**config.mk**
```make
export PLATFORM = ihp-sg13g2
export DESIGN_NAME = twos_to_signmag_flat
export DESIGN_NICKNAME = d
export VERILOG_FILES = /design/src/rtl/twos_to_signmag_pkg.sv /design/src/rtl/twos_to_signmag_if.sv /design/src/rtl/twos_to_signmag_serial_negate_cell.sv /design/src/rtl/twos_to_signmag.sv /design/src/flat_wrapper.sv
export SDC_FILE = /design/constraint.sdc
export NUM_CORES = 1
export LEC_CHECK = 0
export BUFFER_PORTS_ARGS = -buffer_cell sg13g2_buf_1
export CAP_MARGIN = 5
export CORE_AREA = 20 20 83 86
export CTS_CLUSTER_SIZE = 6
export DETAILED_ROUTE_END_ITERATION = 6
export DIE_AREA = 0 0 103 106
export PLACE_DENSITY = 0.64
export SYNTH_ARGS = -nofsm -noshare
export SYNTH_HDL_FRONTEND = slang
export SYNTH_SLANG_ARGS = --single-unit
```
**constraint.sdc**
```tcl
create_clock -name clk -period 1.35 [get_ports clk]
set_input_delay 0.27 -clock clk [delete_from_list [all_inputs] [get_ports clk]]
set_output_delay 0.27 -clock clk [all_outputs]
set_load 0.01 [all_outputs]
```
**src/rtl/twos_to_signmag_pkg.sv**
```systemverilog
// twos_to_signmag_pkg: shared state encoding, default width and counter sizing
package twos_to_signmag_pkg;
   localparam int DEF_WIDTH = 4;
   typedef enum logic [1:0] {
      IDLE  = 2'd0,
      SHIFT = 2'd1,
      DONE  = 2'd2
   } state_t;
   function automatic int cnt_width(input int width);
      return $clog2(width);
   endfunction
endpackage

```
**src/rtl/twos_to_signmag_if.sv**
```systemverilog
// twos_to_signmag_if: operand/result handshake bundle between producer, converter and consumer
interface twos_to_signmag_if
   import twos_to_signmag_pkg::*;
#(
   parameter int WIDTH = DEF_WIDTH
);
   logic [WIDTH-1:0] in_data;
   logic             in_valid;
   logic             in_ready;
   logic             out_sign;
   logic [WIDTH-1:0] out_mag;
   logic             out_valid;
   logic             out_ready;
   logic             busy;
   modport master (
      output in_data, in_valid, out_ready,
      input  in_ready, out_sign, out_mag, out_valid, busy
   );
   modport slave (
      input  in_data, in_valid, out_ready,
      output in_ready, out_sign, out_mag, out_valid, busy
   );
endinterface

```
**src/rtl/twos_to_signmag_serial_negate_cell.sv**
```systemverilog
// serial_negate_cell: bit-serial copy-until-first-one-then-invert stage
module serial_negate_cell (
   input  logic clk,
   input  logic reset,
   input  logic clear,
   input  logic en,
   input  logic invert_en,
   input  logic b,
   output logic o
);
   logic seen_one;
   always_ff @(posedge clk) begin
      if (reset || clear) seen_one <= 1'b0;
      else if (en && invert_en) seen_one <= seen_one | b;
   end
   assign o = b ^ (invert_en & seen_one);
endmodule

```
**src/rtl/twos_to_signmag.sv**
```systemverilog
// twos_to_signmag: bit-serial two's-complement to sign/magnitude converter, LSB first
module twos_to_signmag
   import twos_to_signmag_pkg::*;
#(
   parameter int WIDTH = DEF_WIDTH
) (
   input logic clk,
   input logic reset,
   twos_to_signmag_if.slave bus
);
   localparam int CW = cnt_width(WIDTH);
   state_t           state;
   logic [WIDTH-1:0] shift_reg;
   logic [WIDTH-1:0] mag_r;
   logic             sign_r;
   logic [CW-1:0]    cnt;
   logic             o;
   logic             accept;
   assign accept = (state == IDLE) && bus.in_valid;
   serial_negate_cell u_cell (
      .clk       (clk),
      .reset     (reset),
      .clear     (accept),
      .en        (state == SHIFT),
      .invert_en (sign_r),
      .b         (shift_reg[0]),
      .o         (o)
   );
   always_ff @(posedge clk) begin
      if (reset) begin
         state     <= IDLE;
         shift_reg <= '0;
         mag_r     <= '0;
         sign_r    <= 1'b0;
         cnt       <= '0;
      end else begin
         case (state)
            IDLE: if (bus.in_valid) begin
               shift_reg <= bus.in_data;
               sign_r    <= bus.in_data[WIDTH-1];
               cnt       <= '0;
               state     <= SHIFT;
            end
            SHIFT: begin
               mag_r     <= {o, mag_r[WIDTH-1:1]};
               shift_reg <= shift_reg >> 1;
               cnt       <= cnt + 1'b1;
               state     <= (cnt == CW'(WIDTH - 1)) ? DONE : SHIFT;
            end
            DONE: state <= bus.out_ready ? IDLE : DONE;
            default: state <= IDLE;
         endcase
      end
   end
   // Results are only visible in DONE; mag_r holds partial data while shifting.
   assign bus.in_ready  = state == IDLE;
   assign bus.out_valid = state == DONE;
   assign bus.busy      = state != IDLE;
   assign bus.out_sign  = (state == DONE) & sign_r;
   assign bus.out_mag   = (state == DONE) ? mag_r : '0;
endmodule
```
**src/flat_wrapper.sv**
```systemverilog
// flat-port wrapper written by rule: the top's interface ports become plain ports
module twos_to_signmag_flat import twos_to_signmag_pkg::*;
#(
   parameter int WIDTH = DEF_WIDTH
)
  (clk, reset, bus_in_data, bus_in_valid, bus_out_ready, bus_in_ready, bus_out_sign, bus_out_mag, bus_out_valid, bus_busy);
  twos_to_signmag_if #(.WIDTH(WIDTH)) bus_i ();
  input logic clk;
  input logic reset;
  input wire logic [$bits(bus_i.in_data)-1:0] bus_in_data;
  input wire logic [$bits(bus_i.in_valid)-1:0] bus_in_valid;
  input wire logic [$bits(bus_i.out_ready)-1:0] bus_out_ready;
  output wire logic [$bits(bus_i.in_ready)-1:0] bus_in_ready;
  output wire logic [$bits(bus_i.out_sign)-1:0] bus_out_sign;
  output wire logic [$bits(bus_i.out_mag)-1:0] bus_out_mag;
  output wire logic [$bits(bus_i.out_valid)-1:0] bus_out_valid;
  output wire logic [$bits(bus_i.busy)-1:0] bus_busy;
  assign bus_i.in_data = bus_in_data;
  assign bus_i.in_valid = bus_in_valid;
  assign bus_i.out_ready = bus_out_ready;
  assign bus_in_ready = bus_i.in_ready;
  assign bus_out_sign = bus_i.out_sign;
  assign bus_out_mag = bus_i.out_mag;
  assign bus_out_valid = bus_i.out_valid;
  assign bus_busy = bus_i.busy;
  twos_to_signmag #(.WIDTH(WIDTH)) u_core (.clk(clk), .reset(reset), .bus(bus_i));
endmodule
```
==> impl_metrics.tcl, run 1 <==
set metrics [dict create \
    yosys_warnings 1 \
    period_share 0.835 \
    die_area_um2 10900 \
    syn_to_final_growth_pct 13.0 \
    path_common_cell "buf_1" \
    status "finished clean" \
    clkPwrFrac 0.162 \
    p_sw_uw 122 \
    tightest_slew_ns 0.163 \
    fp.dieH_um 106 \
    slew_headroom 0.935 \
    route.detailed.drc 0 \
    nWellTaps 0 \
    worstPathMaxFanout 6 \
    ys_ff_latch 14 \
    p_seq_frac 0.762 \
    antenna_cells 0 \
    gp_congestion 0.479 \
    grt_setup_unrepaired "no" \
    wirelength_um 2200 \
    overflow 0 \
    clk_latency_ns 0.17 \
    ctsResizeCount 0 \
    worstPathRequired_ns 1.08 \
    die_x_um 103 \
    path_delay_family "buffers and inverters" \
    finalSetupViolations 0 \
    drt_iter0_drc 51 \
    portBuffers 15 \
    cp_slowest_cell "dfrbpq_1" \
    cts_made_buffers 3 \
    startpoint_type "flip-flop" \
    switching_share 0.159 \
    leakagePower_nw 142 \
    critPathBufInv 3 \
    row_count 16 \
    crit_chain "buf_1 -> nor2_2 -> inv_1 -> buf_1" \
    slowest_delay_ns 0.25 \
    placed_area_um2 1500 \
    syn_inst 78 \
    ys_seq_area_frac 0.506 \
    wl_metal3_um 856 \
    nFillCells 249 \
    skew_ns 0.000886 \
    layout_common_cells "buf_1, dfrbpq_1, tiehi" \
    track_usage 0.0302 \
    drt-metal2-wl_um 1320 \
    vias 582 \
    final_common_cell "buf_1" \
    synth_area_um2 1360 \
    hold_ws_ns 0.278 \
    layout.nets 119 \
    htree_levels 1 \
    core_area_um2 3770 \
    via_per_inst 5.34 \
    cp.arrival_ns 0.86 \
    pwr_density_cell_nw_per_um2 502 \
    fmax_mhz 888 \
    ios 16 \
    grt_pass1_wl_um 3510 \
    internal_power_uw 647 \
    postCtsSetupBuffers 0 \
    firstDrtPassIters 4 \
    postLayoutCellArea_um2 1530 \
    cts_buffer_depth 2 \
    highest_layer "Metal4" \
    cap_violations 0 \
    p_comb_frac 0.076 \
    end_kind "output pin" \
    multiInputGateArea_um2 562 \
    drtAntennaViolNets 0 \
    drv_fanout 0 \
    hold_buffers 0 \
    setup_tns_ns 0 \
    drive_gt1_frac 0.0642 \
    syn_avg_cell_area_um2 17.4 \
    design_power_total_uw 769 \
    vdd_drop_max_mv 6.11 \
    wl_metal4_um 20 \
    seqCellArea_um2 686 \
    path_clk_slew_ns 0.08 \
    hp-class "in -> reg" \
    start_util 0.359 \
    cts_tree "done" \
    hold_viol_final 0 \
    grt_max_degree 9 \
    maxSlewViolCount 0 \
    clkSinkCount 14 \
    period_needed_ns 1.13 \
    cts-root-buf "buf_2" \
    crit_type "reg -> out" \
    synth.distinct_cells 22 \
    antenna_found_initial 0 \
    dp_hpwl_um 1780 \
    grt_pass1_vias 603 \
    wl_per_cell_um 20.1 \
    utilization 0.406 \
]
-- power groups by stage --
stage                     Combinational [mW]  Clock [mW]  Sequential (mW)
after floorplan                       0.0547           0            0.595
after global placement                0.0567           0            0.597
after detailed placement              0.0582           0            0.598
after CTS                             0.0584       0.132            0.585
after global routing                  0.0661       0.149            0.584
final                                 0.0585       0.125            0.586
-- layout make-up --
| type | instances | share of cell area |
|---|---|---|
| Clock buffer | 3 | 0.0178 |
| Tie cell | 14 | 0.0664 |
| Inverter | 3 | 0.0107 |
| Multi-Input combinational cell | 56 | 0.367 |
| Sequential cell | 14 | 0.448 |
| Timing Repair Buffer | 19 | 0.0900 |
-- worst reg2reg max path, delay by kind of cell, from the launching register on --
kind                   cells  stage delay, ns
AOI/OAI and AO/OA          1            0.09
and+or+nand+nor            2            0.24
DFF                        1            0.25
buffers and inverters      1            0.19
-- stage by stage --
step                      cells  worst slack, ns
final                       109            0.223
after global routing        109            0.116
after CTS                   109            0.201
after detailed placement    106            0.423
after global placement      106            0.434
after floorplan              91            0.561
-- path summary, 6_finish.rpt --
| path | start | end | slack, ns | depth (start not counted) |
|---|---|---|---|---|
| setup reg to reg | u_core.state[0] | u_core.shift_reg[1] | 0.45 | 4 |
| hold reg to reg | u_core.mag_r[0] | u_core.mag_r[0] | 0.32 | 2 |
| hold / removal | bus_in_data[3] | u_core.sign_r | 0.28 | 3 |
| setup / recovery | u_core.state[0] | bus_busy | 0.22 | 4 |
-- metal layers --
| metal | GRT usage | up-vias |
|---|---|---|
| Metal4 | 0 | 0 |
| Metal3 | 0.0415 | 8 |
| Metal2 | 0.0860 | 245 |
| Metal5 | 0 | - |
| Metal1 | - | 329 |
-- synth_stat cells --
cell type | n | share of area
nor2_2 | 2 | 0.016
a21oi_1 | 13 | 0.087
xor2_1 | 1 | 0.011
inv_1 | 3 | 0.012
nor2b_2 | 2 | 0.019
mux2_1 | 3 | 0.040
nand2b_1 | 5 | 0.033
o21ai_1 | 9 | 0.060
nand3b_1 | 3 | 0.028
dfrbpq_1 | 14 | 0.51
or2_1 | 1 | 0.0067
nand2_1 | 4 | 0.021
buf_16 | 1 | 0.033
nor4_1 | 1 | 0.0080
nor2b_1 | 2 | 0.013
and2_1 | 5 | 0.033
and3_1 | 1 | 0.0094
nand3_1 | 3 | 0.020
buf_1 | 2 | 0.011
tiehi | 1 | 0.0054
buf_8 | 1 | 0.017
a22oi_1 | 1 | 0.0080
-- cells by family (layout without fill, tap and decap cells) --
logic type | count (synthesis) | after routing | synth area share
mux | 3 | 3 | 0.0402
simple gates | 29 | 29 | 0.209
buf+inv | 7 | 25 | 0.0736
flops | 14 | 14 | 0.506
xor+xnor | 1 | 1 | 0.0107
other cells | 1 | 14 | 0.00535
compound gates | 23 | 23 | 0.155
Power figures use the tool's default switching activity.
==> inputs of run 2 (changes only) <==
==> constraint.sdc (replaced) <==
create_clock -name clk -period 1.2 [get_ports clk]
set_input_delay 0.24 -clock clk [delete_from_list [all_inputs] [get_ports clk]]
set_output_delay 0.24 -clock clk [all_outputs]
set_load 0.01 [all_outputs]
==> run 2 against run 1 <==
Effect of this change: cell count up 0.92%; utilization up 0.19 points; combinational power up 12%; hold slack worse by 0.030 ns; routed wire length down 3.3%; setup slack worse by 0.12 ns.
==> impl_metrics.tcl, run 2 (synthesized netlist as in run 1, its figures left out) <==
set metrics [dict create \
    wl_metal3_um 804 \
    pwr_density_cell_nw_per_um2 562 \
    fp.dieH_um 106 \
    crit_chain "buf_1 -> nor2_2 -> inv_1 -> buf_1" \
    drt_iter0_drc 23 \
    clkPwrFrac 0.161 \
    die_x_um 103 \
    p_sw_uw 136 \
    wl_per_cell_um 19.3 \
    cts_made_buffers 3 \
    firstDrtPassIters 4 \
    antenna_cells 0 \
    tightest_slew_ns 0.162 \
    dp_hpwl_um 1730 \
    r2r_end "u_core.mag_r[2]" \
    leakagePower_nw 141 \
    track_usage 0.0286 \
    slew_headroom 0.935 \
    finalSetupViolations 0 \
    holdPathStages 2 \
    period_share 0.911 \
    cts_buffer_depth 2 \
    cp_slowest_cell "dfrbpq_1" \
    grt_pass1_vias 567 \
    hold_buffers 0 \
    start_util 0.359 \
    worstPathMaxFanout 8 \
    drv_fanout 0 \
    grt_use_metal4 0 \
    hold_start "reset" \
    path_clk_slew_ns 0.07 \
    placed_area_um2 1510 \
    setup_tns_ns 0 \
    hp-class "in -> reg" \
    via_per_inst 5.27 \
    path_delay_family "buffers and inverters" \
    overflow 0 \
    grt_pass1_wl_um 3330 \
    core_area_um2 3770 \
    cp.arrival_ns 0.85 \
    p_seq_frac 0.763 \
    clk_latency_ns 0.17 \
    cts_tree "done" \
    die_area_um2 10900 \
    worstPathRequired_ns 0.96 \
    grt_max_degree 9 \
    period_needed_ns 1.09 \
    htree_levels 1 \
    p_comb_frac 0.076 \
    grtUsagemetal3 0.0365 \
    cts-root-buf "buf_2" \
    drt-metal2-wl_um 1290 \
    switching_share 0.157 \
    drtAntennaViolNets 0 \
    vdd_drop_max_mv 4.64 \
    gp_congestion 0.479 \
    postCtsSetupBuffers 0 \
    maxSlewViolCount 0 \
    utilization 0.408 \
    fmax_mhz 915 \
    grt_setup_unrepaired "no" \
    drive_gt1_frac 0.0636 \
    end_kind "output pin" \
    clkSinkCount 14 \
    r2r_slack_ns 0.27 \
    ctsResizeCount 0 \
    cap_violations 0 \
    layout_common_cells "buf_1, dfrbpq_1, tiehi" \
    internal_power_uw 728 \
    startpoint_type "flip-flop" \
    antenna_found_initial 0 \
    top_usage_layer "Metal2" \
    crit_type "reg -> out" \
    crit-reg2reg-launch "u_core.state[0]" \
    layout.cells.non_filler 110 \
    slowest_delay_ns 0.26 \
    gr-usage-metal2 0.0855 \
    reg2reg_depth 4 \
    vias 580 \
    hold_ws_ns 0.248 \
    hold_viol_final 0 \
    syn_to_final_growth_pct 13.5 \
    wirelength_um 2120 \
    path_common_cell "buf_1" \
    postLayoutCellArea_um2 1540 \
    portBuffers 15 \
    final_common_cell "buf_1" \
    route.detailed.drc 0 \
    critPathBufInv 3 \
    nWellTaps 0 \
    row_count 16 \
    status "finished clean" \
    dp_cells 107 \
    wl_metal4_um 27 \
    min_to "u_core.u_cell.seen_one" \
    ios 16 \
    skew_ns 0.000141 \
    layout.nets 120 \
]
run 2: worst max-delay path by stage:
stage,from,endpoint,cells past startpoint
5_1_grt,u_core.state[1],bus_out_mag[2],3
6_report,u_core.state[1],bus_busy,4
3_3_place_gp,u_core.state[1],bus_out_mag[2],3
2_1_floorplan,u_core.state[0],u_core.u_cell.seen_one,5
4_1_cts,u_core.state[1],bus_out_mag[2],3
3_5_place_dp,u_core.state[0],u_core.mag_r[2],4
run 2: final cells by class:
| cell class | instances | area [um2] |
|---|---|---|
| clock buffers | 3 | 27.2 |
| multi-input cells | 56 | 562 |
| fillers | 252 | 2240 |
| repair buffers | 20 | 145 |
| inverters | 3 | 16.3 |
| tie cells | 14 | 102 |
| flip-flops and latches | 14 | 686 |
run 2: worst register-to-register path: cells and delay by family, from the launching register on:
family                 cells  stage delay, ns
AND/OR/NAND/NOR            2            0.31
AO/OA/AOI/OAI              1            0.06
flip-flops                 1            0.28
buffers and inverters      1            0.17
run 2: power by group through the flow:
stage | clock (mW) | sequential [mW] | combinational [mW]
5_1_grt | 0.163 | 0.659 | 0.0733
3_3_place_gp | 0 | 0.673 | 0.0631
3_5_place_dp | 0 | 0.673 | 0.0646
2_1_floorplan | 0 | 0.669 | 0.0615
4_1_cts | 0.148 | 0.659 | 0.0650
6_report | 0.139 | 0.660 | 0.0653
run 2: routing by layer:
layer / part of all wire / vias up
Metal5: 0 / -
Metal4: 0.013 / 0
Metal3: 0.38 / 13
Metal2: 0.61 / 239
Metal1: - / 328
run 2: metrics by stage:
stage | power, mW | worst slack [ns]
5_1_grt | 0.895 | 0.0246
4_1_cts | 0.872 | 0.0846
6_report | 0.864 | 0.107
3_5_place_dp | 0.738 | 0.295
2_1_floorplan | 0.731 | 0.425
3_3_place_gp | 0.736 | 0.302
==> inputs of run 3 (changes only) <==
--- a/config.mk
+++ b/config.mk
@@ -5,6 +5,7 @@
 export SDC_FILE = /design/constraint.sdc
 export NUM_CORES = 1
 export LEC_CHECK = 0
+export ABC_AREA = 1
 export BUFFER_PORTS_ARGS = -buffer_cell sg13g2_buf_1
 export CAP_MARGIN = 5
 export CORE_AREA = 20 20 83 86
@@ -12,6 +13,7 @@
 export DETAILED_ROUTE_END_ITERATION = 6
 export DIE_AREA = 0 0 103 106
 export PLACE_DENSITY = 0.64
+export RECOVER_POWER = 100
 export SYNTH_ARGS = -nofsm -noshare
 export SYNTH_HDL_FRONTEND = slang
 export SYNTH_SLANG_ARGS = --single-unit
==> run 3 against run 2 <==
Effect of this change: sequential cell count unchanged; area after synthesis down 0.40%; first-iteration DRC count grew 74%; synthesized cell count grew 17%; power is 4.3% higher; sequential share of layout area shrank 0.35 points; critical path type unchanged; largest cell class unchanged.
==> impl_metrics.tcl, run 3 <==
set metrics [dict create \
    grt_pass1_vias 592 \
    maxSlewViolCount 0 \
    fp.dieH_um 106 \
    synthTopCellsByArea "dfrbpq_1, nand2_1, nor2_1" \
    grtUsagemetal3 0.0464 \
    drive_gt1_frac 0.114 \
    portBuffers 15 \
    postLayoutCellArea_um2 1550 \
    ys_ff_latch 14 \
    hold_viol_final 0 \
    layout_common_cells "nand2_1, buf_1, nor2_1" \
    ys_seq_area_frac 0.508 \
    crit_type "reg -> out" \
    worstPathMaxFanout 6 \
    overflow 0 \
    fmax_mhz 954 \
    layout.nets 133 \
    crit-reg2reg-launch "u_core.state[0]" \
    synth_common_cells "nand2_1, dfrbpq_1, nor2_1" \
    hold_buffers 0 \
    die_x_um 103 \
    vdd_drop_max_mv 3.94 \
    nWellTaps 0 \
    gr-usage-metal2 0.0768 \
    synth_area_um2 1350 \
    cp.arrival_ns 0.81 \
    crit_chain "inv_2 -> nor2_1 -> inv_2 -> nor2_1 -> buf_1" \
    placed_area_um2 1540 \
    holdPathStages 2 \
    r2r_slack_ns 0.22 \
    track_usage 0.0297 \
    hold_start "reset" \
    route.detailed.drc 0 \
    antenna_found_initial 0 \
    worstPathRequired_ns 0.96 \
    cts-root-buf "buf_2" \
    hold_ws_ns 0.235 \
    status "finished clean" \
    reg2reg_depth 6 \
    ys.flop_type "dfrbpq_1" \
    finalSetupViolations 0 \
    path_clk_slew_ns 0.08 \
    row_count 16 \
    cp_slowest_cell "dfrbpq_2" \
    pwr_density_cell_nw_per_um2 580 \
    period_share 0.874 \
    startpoint_type "flip-flop" \
    skew_ns 0.00419 \
    vias 587 \
    synth_top_cell_by_area "dfrbpq_1" \
    ios 16 \
    cap_violations 0 \
    period_needed_ns 1.05 \
    grt_pass1_wl_um 3540 \
    syn_avg_cell_area_um2 14.8 \
    yosys_warnings 1 \
    grt_max_degree 9 \
    yosys.area.top_type_share 0.508 \
    core_area_um2 3770 \
    drt_iter0_drc 40 \
    setup_tns_ns 0 \
    utilization 0.412 \
    via_per_inst 4.77 \
    grt_setup_unrepaired "no" \
    firstDrtPassIters 4 \
    syn_to_final_growth_pct 15.2 \
    critPathBufInv 3 \
    synth.distinct_cells 20 \
    antenna_cells 0 \
    slowest_delay_ns 0.22 \
    top_usage_layer "Metal2" \
    end_kind "output pin" \
    tightest_slew_ns 0.273 \
    drtAntennaViolNets 0 \
    leakagePower_nw 138 \
    die_area_um2 10900 \
    syn_inst 91 \
    gp_congestion 0.479 \
    clk_latency_ns 0.17 \
    r2r_end "u_core.cnt[1]" \
    grt_use_metal4 0 \
    design_power_total_uw 902 \
    clkSinkCount 14 \
    htree_levels 1 \
    cts_tree "done" \
    path_delay_family "buffers and inverters" \
    cts_buffer_depth 2 \
    start_util 0.358 \
    hp-class "in -> reg" \
    slew_headroom 0.891 \
    wirelength_um 2150 \
    yosysMostFrequentCell "nand2_1" \
    drv_fanout 0 \
    min_to "u_core.state[1]" \
    wl_per_cell_um 17.5 \
    cts_made_buffers 3 \
]
run 3: cell types whose count changed after synthesis, moves of 5 or more:
cell,previous run,this run
and2_1,5,0
inv_1,3,9
nand2_1,4,16
nor2_1,0,14
a21oi_1,13,6
run 3: timing repair:
action,in CTS,in global routing
resized for setup,0,2
setup buffers,0,0
endpoints found under the setup margin,0,5
run 3: metal layers:
| metal | routed length [um] | up-vias |
|---|---|---|
| Metal3 | 910 | 6 |
| Metal2 | 1220 | 237 |
| Metal4 | 18 | 0 |
| Metal5 | 0 | - |
| Metal1 | - | 344 |
run 3: final cells by class:
class	count	area, um2
fillers	266	2220
flip-flops and latches	14	688
multi-input cells	63	541
repair buffers	18	132
tie cells	14	102
inverters	11	65.3
clock buffers	3	27.2
run 3: metrics by stage:
step           worst slack [ns]  std cells
6_report                  0.152        123
5_1_grt                  0.0298        123
4_1_cts                  0.0361        123
3_5_place_dp              0.263        120
3_3_place_gp              0.294        120
2_1_floorplan             0.342        104
run 3: worst max-delay path by stage:
stage / startpoint / to / cells past startpoint
5_1_grt: u_core.state[1] / bus_out_mag[2] / 5
3_3_place_gp: u_core.state[1] / bus_out_sign / 5
4_1_cts: u_core.state[1] / bus_out_mag[0] / 5
2_1_floorplan: u_core.state[1] / bus_out_mag[0] / 4
6_report: u_core.state[1] / bus_out_sign / 5
3_5_place_dp: u_core.state[1] / bus_out_mag[0] / 5
run 3: cell families after synthesis:
family                 share of synthesized area
AND/OR/NAND/NOR                            0.320
flip-flops                                 0.508
buffers and inverters                     0.0753
AO/OA/AOI/OAI                             0.0806
XOR/XNOR                                  0.0108
other                                    0.00538
run 3: where the power goes:
| part | internal, mW | switching (mW) | total (mW) |
|---|---|---|---|
| sequential | 0.663 | 0.0111 | 0.674 |
| combinational | 0.0377 | 0.0523 | 0.0900 |
| clock | 0.0504 | 0.0873 | 0.138 |
| total | 0.751 | 0.151 | 0.902 |
